==> src/rtl/line_buf_pkg.sv <==
// line_buf_pkg
//   Types and default constants shared by the line buffer read controller
//   and by users of fifo_line_buf.
//   lb_state_t      : read controller FSM state encoding
//   LB_DATA_WIDTH   : default pixel / FIFO read width
//   LB_LINE_PIXELS  : default pixels per line request
package line_buf_pkg;

   localparam int LB_DATA_WIDTH  = 8;
   localparam int LB_LINE_PIXELS = 1024;

   typedef enum logic [1:0] {
      IDLE  = 2'd0,
      WAIT  = 2'd1,
      READ  = 2'd2,
      DRAIN = 2'd3
   } lb_state_t;

endpackage

==> src/rtl/line_buf_rd_ctrl.sv <==
// line_buf_rd_ctrl
//   Reads one line of LINE_PIXELS pixels from a line buffer FIFO per
//   line_req pulse and emits it as a pixel stream with start/end-of-line
//   markers, two cycles behind the FIFO read strobe.
//
//   Build option: define LINE_BUF_RD_PAD_EN to replace FIFO underflow
//   cycles with PAD_VALUE pixels (gap-free line). Without it, underflow
//   cycles leave gaps and the line is stretched until all pixels arrive.
//
//   Ports
//   rd_clk             in   clock (FIFO read side)
//   rd_rst_n           in   async active-low reset
//   line_req           in   one-cycle pulse, request one line
//   fifo_rd_data       in   FIFO data, valid the cycle after fifo_rd_en
//   fifo_rd_empty      in   FIFO empty
//   fifo_almost_empty  in   FIFO almost empty
//   fifo_rd_en         out  FIFO read strobe
//   pix_data           out  pixel
//   pix_valid          out  pixel qualifier
//   pix_sol / pix_eol  out  first / last pixel of a line
//   busy               out  state != IDLE
//   underflow          out  sticky: READ cycle with FIFO empty
//   req_drop           out  sticky: line_req ignored while busy
//
//   state | meaning
//   IDLE  | waiting for line_req
//   WAIT  | line requested, waiting for FIFO to leave almost-empty
//   READ  | reading pixels until LINE_PIXELS counted
//   DRAIN | two cycles letting the output pipeline empty
module line_buf_rd_ctrl
   import line_buf_pkg::*;
#(
   parameter int                    DATA_WIDTH  = LB_DATA_WIDTH,
   parameter int                    LINE_PIXELS = LB_LINE_PIXELS,
   parameter logic [DATA_WIDTH-1:0] PAD_VALUE   = '0
) (
   input  logic                  rd_clk,
   input  logic                  rd_rst_n,
   input  logic                  line_req,
   input  logic [DATA_WIDTH-1:0] fifo_rd_data,
   input  logic                  fifo_rd_empty,
   input  logic                  fifo_almost_empty,
   output logic                  fifo_rd_en,
   output logic [DATA_WIDTH-1:0] pix_data,
   output logic                  pix_valid,
   output logic                  pix_sol,
   output logic                  pix_eol,
   output logic                  busy,
   output logic                  underflow,
   output logic                  req_drop
);

   localparam int            CW       = $clog2(LINE_PIXELS) + 1;
   localparam logic [CW-1:0] LAST_IDX = CW'(LINE_PIXELS - 1);

   lb_state_t     state, state_nx;
   logic [CW-1:0] pix_cnt;
   logic          drain_cnt;
   logic          count_en;
   logic          last_pix;

   logic          s1_valid;
   logic          s1_rd;
   logic          s1_sol;
   logic          s1_eol;

   always_comb begin
      state_nx   = state;
      fifo_rd_en = 1'b0;
      count_en   = 1'b0;
      last_pix   = 1'b0;
      busy       = (state != IDLE);
      unique case (state)
         IDLE: begin
            if (line_req) state_nx = WAIT;
         end
         WAIT: begin
            if (!fifo_almost_empty) state_nx = READ;
         end
         READ: begin
            fifo_rd_en = !fifo_rd_empty;
`ifdef LINE_BUF_RD_PAD_EN
            count_en   = 1'b1;
`else
            count_en   = !fifo_rd_empty;
`endif
            last_pix   = count_en && (pix_cnt == LAST_IDX);
            if (last_pix) state_nx = DRAIN;
         end
         DRAIN: begin
            if (drain_cnt) state_nx = IDLE;
         end
         default: state_nx = IDLE;
      endcase
   end

   always_ff @(posedge rd_clk or negedge rd_rst_n) begin
      if (!rd_rst_n) begin
         state     <= IDLE;
         pix_cnt   <= '0;
         drain_cnt <= 1'b0;
         underflow <= 1'b0;
         req_drop  <= 1'b0;
      end else begin
         state <= state_nx;
         if ((state != READ) && (state_nx == READ))
            pix_cnt <= '0;
         else if (count_en)
            pix_cnt <= pix_cnt + CW'(1);
         drain_cnt <= (state == DRAIN) ? ~drain_cnt : 1'b0;
         if ((state == READ) && fifo_rd_empty)
            underflow <= 1'b1;
         if (line_req && (state != IDLE))
            req_drop <= 1'b1;
      end
   end

   // Stage 1 tracks the cycle in which the FIFO presents the read data;
   // stage 2 registers it onto the pixel outputs.
   always_ff @(posedge rd_clk or negedge rd_rst_n) begin
      if (!rd_rst_n) begin
         s1_valid  <= 1'b0;
         s1_rd     <= 1'b0;
         s1_sol    <= 1'b0;
         s1_eol    <= 1'b0;
         pix_valid <= 1'b0;
         pix_sol   <= 1'b0;
         pix_eol   <= 1'b0;
         pix_data  <= '0;
      end else begin
         s1_valid  <= count_en;
         s1_rd     <= fifo_rd_en;
         s1_sol    <= count_en && (pix_cnt == '0);
         s1_eol    <= last_pix;
         pix_valid <= s1_valid;
         pix_sol   <= s1_valid && s1_sol;
         pix_eol   <= s1_valid && s1_eol;
         // A counted pixel without a read only exists when padding is built in.
         if (s1_rd)
            pix_data <= fifo_rd_data;
         else if (s1_valid)
            pix_data <= PAD_VALUE;
      end
   end

endmodule

==> config.mk <==
export PLATFORM = asap7
export DESIGN_NAME = line_buf_rd_ctrl
export DESIGN_NICKNAME = d
export VERILOG_FILES = /design/src/rtl/line_buf_pkg.sv /design/src/rtl/line_buf_rd_ctrl.sv
export SDC_FILE = /design/constraint.sdc
export NUM_CORES = 1
export LEC_CHECK = 0
export ABC_AREA = 0
export BUFFER_PORTS_ARGS = -buffer_cell BUFx2_ASAP7_75t_R
export CAP_MARGIN = 25
export CORE_MARGIN = 2
export CORE_UTILIZATION = 50
export CORNER = BC
export CTS_BUF_LIST = BUFx4_ASAP7_75t_R BUFx8_ASAP7_75t_R
export CTS_CLUSTER_SIZE = 24
export DETAILED_ROUTE_END_ITERATION = 8
export GPL_TIMING_DRIVEN = 0
export PLACE_DENSITY = 0.76
export SLEW_MARGIN = 0
export SYNTH_ARGS = -nofsm -noshare
export SYNTH_HDL_FRONTEND = slang
export SYNTH_SLANG_ARGS = --single-unit
export TNS_END_PERCENT = 30
==> constraint.sdc <==
# times in ps, capacitances in fF
create_clock -name rd_clk -period 360 [get_ports rd_clk]
set_clock_uncertainty 5 [all_clocks]
set_input_delay 36 -clock rd_clk [delete_from_list [all_inputs] [get_ports rd_clk]]
set_output_delay 36 -clock rd_clk [all_outputs]
set_load 5 [all_outputs]
* After elaboration in Yosys (flattened, before gate mapping)
Index checks and enable logic that the tools add are counted.
Cells by class: add/subtract/negate cells 1, $mul 0, div/mod/pow operators 0, magnitude comparators 0, eq/ne operators 6, shifts and indexed selects 0, multiplexer cells 11, bitwise operators 1, reductions and logical operators 12
Operators by type and width (count):
- $mux W11 | 2
- $add A11 B1 Y11 const B | 1
- $eq A11 B10 Y1 const B | 1
- $logic_not A11 Y1 | 1
- $mux W2 | 4
- $mux W8 | 1
- $pmux W2 S4 | 1
- $logic_and A1 B1 Y1 | 7
- $eq A2 B2 Y1 const B | 3
- $reduce_bool A2 Y1 | 2
- $mux W1 | 3
- $eq A2 B1 Y1 const B | 1
- $logic_not A2 Y1 | 1
- $ne A2 B2 Y1 const B | 1
- $logic_not A1 Y1 | 1
- $not A1 Y1 | 1
Word-level totals: flip-flop bits (word level) 30, latch bits 0, memory bits (writable) 0, bits in read-only memories 0, output and inout bits 15, logic and storage cells 43, memories 0

* Depth between registers and ports, before layout
Gate-level depths: netlist of the first run.
depth in word-level cells 7, depth in mapped cells 5

* Worst setup path before layout of the first run
OpenSTA, ideal clock, no wires.
kind register to register, start register state[0], end register pix_cnt[7], setup time 15.1 ps, arrival 157.1 ps, path slack 182.8 ps, cell stages (with the launch flop) 6, clock period less this slack 177.2 ps, cell sequence DFFASRHQNx1 INVx4 OR5x1 BUFx6f OR4x1 AOI21x1
On the way: longest elaborated chain between the ends 5, elaborated cells between the ends (all ways) 15, those cells by class 5 x eq/ne; 7 x mux; 3 x reduce/logical
RTL lines:
- start: declaration | line line_buf_rd_ctrl.sv:56 | lb_state_t state, state_nx;
- start signal: assignment | line line_buf_rd_ctrl.sv:105 | state <= state_nx;
- $eq A2 B2 Y1 (tied with other cells) | line line_buf_rd_ctrl.sv:73 | unique case (state)
- $pmux W2 S4 | line line_buf_rd_ctrl.sv:73
- $eq A2 B2 Y1 | line line_buf_rd_ctrl.sv:106 | if ((state != READ) && (state_nx == READ))
- $logic_and A1 B1 Y1 | line line_buf_rd_ctrl.sv:106
- $mux W11 / $reduce_bool A2 Y1 (equally long branches)
- end signal: assignment | line line_buf_rd_ctrl.sv:109 | pix_cnt <= pix_cnt + CW'(1);
- end: declaration | line line_buf_rd_ctrl.sv:57 | logic [CW-1:0] pix_cnt;
Parallel ways exist; a longest one is shown, timed or not. A chain may end at the register's enable or synchronous reset.

* Worst setup path in the final report of the first run
start register state[1], end output fifo_rd_en
On the way: longest elaborated chain between the ends 2
RTL lines:
- $eq A2 B2 Y1 | line line_buf_rd_ctrl.sv:73
- $mux W1 | line line_buf_rd_ctrl.sv:73
- end: declaration | line line_buf_rd_ctrl.sv:43 | output logic fifo_rd_en,
Every way passes these cells.

==> results of run 1 <==
cells in the final DEF (no fill, tap or decap), types with 2 or more instances in the layout:
| master | n |
|---|---|
| BUFx2 | 31 |
| DFFASRHQNx1 | 30 |
| TIEHIx1 | 30 |
| INVx1 | 20 |
| AO21x1 | 13 |
| AND2x2 | 13 |
| OR3x1 | 6 |
| NOR2x1 | 6 |
| OR4x1 | 5 |
| BUFx4 | 5 |
| AND3x1 | 4 |
| AND5x1 | 4 |
| NAND2x1 | 3 |
| OAI21x1 | 3 |
| OR5x1 | 2 |
| AND3x2 | 2 |
| OA21x2 | 2 |
| XNOR2x2 | 2 |
| INVx2 | 2 |
sequential cells by signal, summed over array words and instances (netlist names):
register / count
s1_sol: 1
drain_cnt: 1
state: 2
pix_data: 8
underflow: 1
req_drop: 1
s1_rd: 1
pix_eol: 1
pix_sol: 1
pix_cnt: 11
s1_eol: 1
pix_valid: 1
stage by stage:
stage	setup slack [ps]	power [mW]
CTS	148	0.446
global route	143	0.461
global placement	177	0.363
detailed placement	176	0.366
finish	150	0.444
floorplan	183	0.323
repair_timing:
item                                    in CTS  in global routing
endpoints found under the setup margin       0                  0
hold buffers                                 0                  2
hold endpoints to repair                     0                  2
cell type report:
type | instances | share of cell area, %
clock buffer | 5 | 1.95
clock inverter | 3 | 0.724
buffer | 4 | 1.45
tap | 46 | 5.13
inverter | 21 | 3.68
sequential | 30 | 43.5
tie | 30 | 5.01
multi-input combinational | 77 | 30.5
timing repair buffer | 29 | 8.08
power by group:
group | internal [mW] | switching (mW)
clock network | 0.0364 | 0.0447
registers | 0.142 | 0.0231
logic | 0.0912 | 0.106
total | 0.270 | 0.174
worst paths after layout:
check,startpoint,end,slack (ps),cells past startpoint
max in group asynchronous,rd_rst_n,pix_cnt[7]$_DFFE_PN0P_,326,1
hold reg to reg,s1_eol$_DFF_PN0_,pix_eol$_DFF_PN0_,29,1
setup reg to reg,state[0]$_DFF_PN0_,pix_cnt[7]$_DFFE_PN0P_,174,5
hold / removal,fifo_rd_data[5],pix_data[5]$_DFFE_PN0P_,1,2
min in group asynchronous,rd_rst_n,pix_data[3]$_DFFE_PN0P_,4,1
setup / recovery,state[1]$_DFF_PN0_,fifo_rd_en,150,4
kinds of logic (layout without fill, tap and decap cells):
logic type      count (synthesis)  in the layout  synth area share [%]
other cells                     1             30                 0.211
compound gates                 22             22                  10.8
flops                          30             30                  54.8
xor+xnor                        3              3                  2.32
buf+inv                        25             62                  6.47
simple gates                   52             52                  25.4
routing by layer:
layer / GRT usage [%] / vias to the layer above
M2: 8.90 / 760
M7: 0 / -
M3: 8.63 / 83
M1: - / 542
M6: 0 / 0
M5: 1.72 / 0
M4: 2.48 / 15
critical path, stage by stage, from the launching register on:
cell         delay [ps]
DFFASRHQNx1          40
BUFx3                20
INVx1                16
AND3x1               28
BUFx2                23
==> qor.yml, run 1 <==
synth:
  synth_flop_cell: "DFFASRHQNx1"
  yosysMostFrequentCell: "DFFASRHQNx1"
  ys_top_cells_by_count: "DFFASRHQNx1, INVx1, AND2x2, AO21x1"
  ys_seq_area_share_pct: 54.8
  netlist_instances: 133
  synth_seq_cells: 30
  ys_types: 32
  postSynth.asyncResetShare_pct: 100
  synth_top_area_share_pct: 54.8
  avgSynthCellArea_um2: 0.156
  yosys_warnings: 1
  yosys-top-cells-area: "DFFASRHQNx1, AND2x2, AO21x1"
  synthesis.area_um2: 20.7
  synth_area_leader_cell: "DFFASRHQNx1"
sta:
  hold_ws_ps: 1.09
  min_period_ps: 210
  finalSetupViolCount: 0
  post-route-period-util_pct: 58.4
  rsz0062_at_grt: "false"
  slew_headroom_pct: 70.6
  worst_pin_slew_ps: 94.1
  fin_tns_setup_ps: 0
  final_hold_viol_count: 0
  fmax_mhz: 4750
  drv_slew: 0
cts:
  postCtsSetupBuffers: 0
  post_cts_resized: 0
  numCtsBuffers: 5
  clk_pin_slew_ps: 16
  cts_buffer_depth: 2
  clk-insertion-delay-late_ps: 41
  cts-root-buf: "BUFx4"
  h-tree-depth: 2
  cts_tree: "done"
  clock-sinks: 30
detailed_routing:
  wl_um: 388
  wl_per_cell_um: 1.58
  firstDrtPassIters: 2
  drt-initial-drc-count: 67
  dr_wl_m3_um: 196
  highest_layer: "M5"
  wl_m4_um: 42
  vias: 1400
  drc: 0
  viasPerCell: 5.71
  antenna_left: 0
  wl_m2_um: 135
critical_path:
  path_class: "reg2out"
  start_kind: "register"
  arrival_ps: 169
  required_ps: 319
  crit_path_end_kind: "primary output"
  path_max_fanout: 9
cells_and_area:
  final-seq-area_um2: 11.4
  area_growth_pct: 26.1
  utilization_pct: 66.1
  fin_cells: 245
  num_antenna_cells: 0
  fill_cells: 219
  finish.instance_area_um2: 26.2
  final_nets: 211
  final_layout_size_suffix_gt1_share_pct: 34.7
  multi_input_comb_area_um2: 7.99
pwr:
  ir_worst_vdd_uv: 4310
  power_density_nw_per_um2: 17000
  p_leak_nw: 12.0
floorplan:
  die_area_um2: 109
  die_h_um: 10.4
  start_util_pct: 52.4
  fp.coreArea_um2: 39.6
  ioPinCount: 28
  die_w_um: 10.4
  rows: 23
place:
  place.port_buffers: 27
  gp_congestion: 0.518
  place_inst: 235
  dp_hpwl_um: 300
  dpl-instance-area_um2: 25.3
grt:
  grt_first_pass_wirelength_um: 629
  grt_start_max_net_pins: 31
  grt_remaining_overflow: 0
  grt.total_usage_pct: 4.43
  grt_pass1_vias: 1349
flow_run:
  maxCapViolCount: 0
min_path:
  hold_path.class: "in2reg"
status:
  status: "finished, final reports clean"
(Power assumes the default switching activity.)
==> inputs of run 2 (changes only) <==
==> constraint.sdc (replaced) <==
# times in ps, capacitances in fF
create_clock -name rd_clk -period 214 [get_ports rd_clk]
set_clock_uncertainty 5 [all_clocks]
set_input_delay 21.4 -clock rd_clk [delete_from_list [all_inputs] [get_ports rd_clk]]
set_output_delay 21.4 -clock rd_clk [all_outputs]
set_load 5 [all_outputs]
==> qor.yml, run 2 (synthesis gave the netlist of run 1 again) <==
sta:
  fmax_mhz: 5110
  finalSetupViolCount: 0
  hold_ws_ps: 0.913
  post-route-period-util_pct: 91.5
  final_hold_viol_count: 0
  worst_pin_slew_ps: 95.1
  drv_slew: 0
  min_period_ps: 196
  slew_headroom_pct: 70.3
  fin_tns_setup_ps: 0
  rsz0062_at_grt: "false"
cells_and_area:
  layout.cells.most_common_list: "BUFx2, DFFASRHQNx1, TIEHIx1"
  num_antenna_cells: 0
  final_common_cell: "BUFx2"
  final_nets: 227
  largest-register: "pix_cnt"
  largest_reg_flops: 11
  fin_cells: 261
  top_regs: "pix_cnt (11), pix_data (8), state (2)"
  area_growth_pct: 31.8
  final_layout_size_suffix_gt1_share_pct: 39.5
detailed_routing:
  vias: 1458
  wl_um: 387
  wl_per_cell_um: 1.48
  antenna_left: 0
  drt-initial-drc-count: 57
  drc: 0
  firstDrtPassIters: 2
  viasPerCell: 5.59
critical_path:
  r2r_slack_ps: 28
  rr_worst_depth: 5
  path_max_fanout: 9
  crit_path_end_kind: "primary output"
  reg2reg_from: "state[0]$_DFF_PN0_"
  path_class: "reg2out"
  reg2reg_to: "pix_cnt[7]$_DFFE_PN0P_"
  arrival_ps: 169
  required_ps: 188
  start_kind: "register"
cts:
  clk_pin_slew_ps: 15
  clk-insertion-delay-late_ps: 41
  clock-sinks: 30
  cts_hold_buf: 16
  cts_tree: "done"
  numCtsBuffers: 5
  cts-root-buf: "BUFx4"
  h-tree-depth: 2
  postCtsSetupBuffers: 0
  cts_buffer_depth: 2
  post_cts_resized: 0
floorplan:
  rows: 23
  die_h_um: 10.4
  start_util_pct: 52.4
  fp.coreArea_um2: 39.6
  die_w_um: 10.4
  die_area_um2: 109
  ioPinCount: 28
place:
  place_inst: 235
  place.port_buffers: 27
  dp_hpwl_um: 300
  gp_congestion: 0.518
grt:
  grt_first_pass_wirelength_um: 642
  grt.total_usage_pct: 4.49
  grt_pass1_vias: 1419
  grt_remaining_overflow: 0
  grt_start_max_net_pins: 31
pwr:
  power_density_nw_per_um2: 27500
  clockPowerShare_pct: 18.1
  p_leak_nw: 12.7
  sw_frac_of_total_pct: 39.0
  finalPower_uw: 753
  comb_power_share_pct: 45.0
  p_int_uw: 459
  power.switching_uw: 294
  ir_worst_vdd_uv: 7270
  pwr-share-seq_pct: 36.9
min_path:
  hold_path.class: "in2async"
flow_run:
  maxCapViolCount: 0
status:
  status: "finished, final reports clean"
[run 2: worst max-delay path, cell delays in order (launching register included)]
cell,delay [ps]
DFFASRHQNx1,39
BUFx3,20
INVx1,16
AND3x1,28
BUFx2,23
[run 2: worst max-delay path by stage]
stage / slack [ps] / from / cells after the start / endpoint
6_report: 18 / state[1]$_DFF_PN0_ / 4 / fifo_rd_en
3_3_place_gp: 31 / state[0]$_DFF_PN0_ / 5 / pix_cnt[7]$_DFFE_PN0P_
4_1_cts: 17 / state[1]$_DFF_PN0_ / 4 / fifo_rd_en
5_1_grt: 11 / state[1]$_DFF_PN0_ / 4 / fifo_rd_en
3_5_place_dp: 30 / state[0]$_DFF_PN0_ / 5 / pix_cnt[7]$_DFFE_PN0P_
2_1_floorplan: 37 / state[0]$_DFF_PN0_ / 5 / pix_cnt[7]$_DFFE_PN0P_
[run 2: cell type report]
cell class / count / area, um2
buffer: 4 / 0.379
clock buffer: 5 / 0.510
clock inverter: 3 / 0.190
fill: 203 / 12.2
inverter: 21 / 0.962
multi-input combinational: 77 / 7.99
sequential: 30 / 11.4
tap: 46 / 1.34
tie: 30 / 1.31
timing repair buffer: 45 / 3.28
[run 2: power by group through the flow]
stage | Sequential, mW | Combinational, mW | Clock [mW]
6_report | 0.278 | 0.339 | 0.136
5_1_grt | 0.282 | 0.354 | 0.144
4_1_cts | 0.278 | 0.340 | 0.138
3_5_place_dp | 0.283 | 0.333 | 0
3_3_place_gp | 0.282 | 0.329 | 0
2_1_floorplan | 0.278 | 0.266 | 0
[run 2: metal layers]
layer	up-vias	GRT usage [%]	wire, um
M2	785	8.54	130
M1	574	-	-
M4	15	2.88	50
M5	0	1.42	12
M6	0	0	0
M3	84	9.14	194
M7	-	0	0
[run 2: per-stage QoR]
| step | instance area [um2] | setup slack [ps] | utilization [%] |
|---|---|---|---|
| floorplan | 22.0 | 36.8 | - |
| global placement | 25.3 | 31.5 | 64.0 |
| detailed placement | 25.3 | 30.1 | 64.0 |
| CTS | 27.2 | 17.1 | 68.7 |
| global route | 27.3 | 11.1 | 69.1 |
| finish | 27.3 | 18.2 | 69.1 |
==> inputs of run 3 (changes only) <==
--- a/config.mk
+++ b/config.mk
@@ -8,14 +8,16 @@
 export ABC_AREA = 0
 export BUFFER_PORTS_ARGS = -buffer_cell BUFx2_ASAP7_75t_R
 export CAP_MARGIN = 25
+export CELL_PAD_IN_SITES_DETAIL_PLACEMENT = 1
+export CELL_PAD_IN_SITES_GLOBAL_PLACEMENT = 1
 export CORE_MARGIN = 2
-export CORE_UTILIZATION = 50
+export CORE_UTILIZATION = 47
 export CORNER = BC
 export CTS_BUF_LIST = BUFx4_ASAP7_75t_R BUFx8_ASAP7_75t_R
 export CTS_CLUSTER_SIZE = 24
 export DETAILED_ROUTE_END_ITERATION = 8
 export GPL_TIMING_DRIVEN = 0
-export PLACE_DENSITY = 0.76
+export PLACE_DENSITY = 0.85
 export SLEW_MARGIN = 0
 export SYNTH_ARGS = -nofsm -noshare
 export SYNTH_HDL_FRONTEND = slang
==> qor.yml, run 3 (synthesis gave the netlist of run 1 again) <==
status:
  status: "complete, but fails checks"
  violations: "hold timing"
critical_path:
  cp_cell_sequence: "BUFx3 > INVx1 > AND3x1 > BUFx2"
  arrival_ps: 171
  start_kind: "register"
  setup.worst_path.start: "state[1]$_DFF_PN0_"
  reg2reg_from: "state[0]$_DFF_PN0_"
  path_max_fanout: 9
  cpPeakStageDelay_ps: 40
  path_class: "reg2out"
  required_ps: 188
  timing.critical_path.slowest_stage_cell: "DFFASRHQNx1"
  crit_path_end_kind: "primary output"
cts:
  postCtsSetupBuffers: 0
  clk_pin_slew_ps: 15
  cts-root-buf: "BUFx4"
  clk-insertion-delay-late_ps: 40
  numCtsBuffers: 5
  clock-sinks: 30
  h-tree-depth: 2
  cts_tree: "done"
  cts_buffer_depth: 2
sta:
  drv_slew: 0
  final_hold_viol_count: 1
  rsz0062_at_grt: "false"
  fin_tns_setup_ps: 0
  post-route-period-util_pct: 92.5
  hold_ws_ps: -0.895
  min_period_ps: 198
  finalSetupViolCount: 0
  worst_pin_slew_ps: 99.1
  slew_headroom_pct: 69.0
  fmax_mhz: 5050
grt:
  grt_pass1_vias: 1513
  gr-usage-m4_pct: 2.01
  busiest_layer: "M3"
  grt_first_pass_wirelength_um: 763
  grt_remaining_overflow: 0
  grtUsagem2_pct: 10.2
  grt_use_m3_pct: 12.2
  grt.total_usage_pct: 5.38
  grt_start_max_net_pins: 31
floorplan:
  fp.coreArea_um2: 42.7
  start_util_pct: 48.6
  die_area_um2: 113
  ioPinCount: 28
  rows: 24
  die_h_um: 10.6
  die_w_um: 10.6
detailed_routing:
  drt-initial-drc-count: 16
  firstDrtPassIters: 2
  antenna_left: 0
  drc: 0
  wl_um: 478
  wl_per_cell_um: 1.82
  viasPerCell: 5.80
  vias: 1525
cells_and_area:
  multi_input_comb_area_um2: 7.99
  largest-register: "pix_cnt"
  final_nets: 227
  num_antenna_cells: 0
  final-seq-area_um2: 11.4
  area_growth_pct: 32.7
  utilization_pct: 64.5
  final_common_cell: "BUFx2"
  largest_reg_flops: 11
  layout.cells.most_common_list: "BUFx2, DFFASRHQNx1, TIEHIx1"
  fill_cells: 331
  final_layout_size_suffix_gt1_share_pct: 39.5
  top_regs: "pix_cnt (11), pix_data (8), state (2)"
place:
  dp_hpwl_um: 337
  place.port_buffers: 27
  gp_congestion: 0.531
flow_run:
  maxCapViolCount: 0
pwr:
  ir_worst_vdd_uv: 4700
  power_density_nw_per_um2: 28600
  p_leak_nw: 12.8
min_path:
  hold_path.class: "in2async"
==> run 3: cell count changes in the layout (fill, tap and decap cells not counted) <==
| cell | change |
|---|---|
| BUFx4 | +1 |
| BUFx8 | +1 |
| INVx2 | -1 |
| INVx3 | -1 |
==> run 3: layer usage <==
metal | up-vias | routed length [um]
M1 | 574 | -
M5 | 0 | 11
M4 | 16 | 38
M2 | 848 | 163
M7 | - | 0
M3 | 87 | 264
M6 | 0 | 0
==> run 3: worst max-delay path, delay by kind of cell (launching register included) <==
family / cells / cell delay [ps]
buf+inv: 3 / 61
flops: 1 / 40
simple gates: 1 / 29
==> run 3: path summary, 6_finish.rpt <==
kind | cells past startpoint | slack (ps) | endpoint
hold reg to reg | 1 | 29 | pix_eol$_DFF_PN0_
hold / removal | 2 | -0.9 | pix_data[2]$_DFFE_PN0P_
setup / recovery | 4 | 16 | fifo_rd_en
min in group rd_clk | 3 | 2 | req_drop$_DFFE_PN0P_
max in group asynchronous | 2 | 182 | pix_data[7]$_DFFE_PN0P_
setup reg to reg | 5 | 22 | pix_cnt[7]$_DFFE_PN0P_
==> run 3: final cells by class <==
class / instances / area share (%)
Clock buffer: 7 / 2.86
Sequential cell: 30 / 41.3
Inverter: 21 / 3.49
Clock inverter: 1 / 0.212
Buffer: 4 / 1.38
Timing Repair Buffer: 45 / 11.9
Tie cell: 30 / 4.76
Tap cell: 48 / 5.08
Multi-Input combinational cell: 77 / 29.0
==> run 3: power by group <==
group	switching (mW)	internal (mW)	total, mW
clock	0.0721	0.0890	0.161
sequential	0.0421	0.239	0.282
combinational	0.187	0.158	0.345
==> run 3: repair_timing <==
item	CTS	global route
hold endpoints to repair	40	0
resized for setup	0	0
hold buffers	18	0
==> run 3: stage by stage <==
step	std cells	power (mW)	cell area [um2]	hold slack [ps]	worst slack [ps]
floorplan	162	0.544	22.0	-0.503	36.8
global placement	237	0.611	25.4	28.3	30.4
detailed placement	237	0.620	25.4	29.0	28.2
CTS	263	0.787	27.5	1.63	16.1
global route	263	0.813	27.5	1.41	9.77
finish	263	0.788	27.5	-0.895	16.1
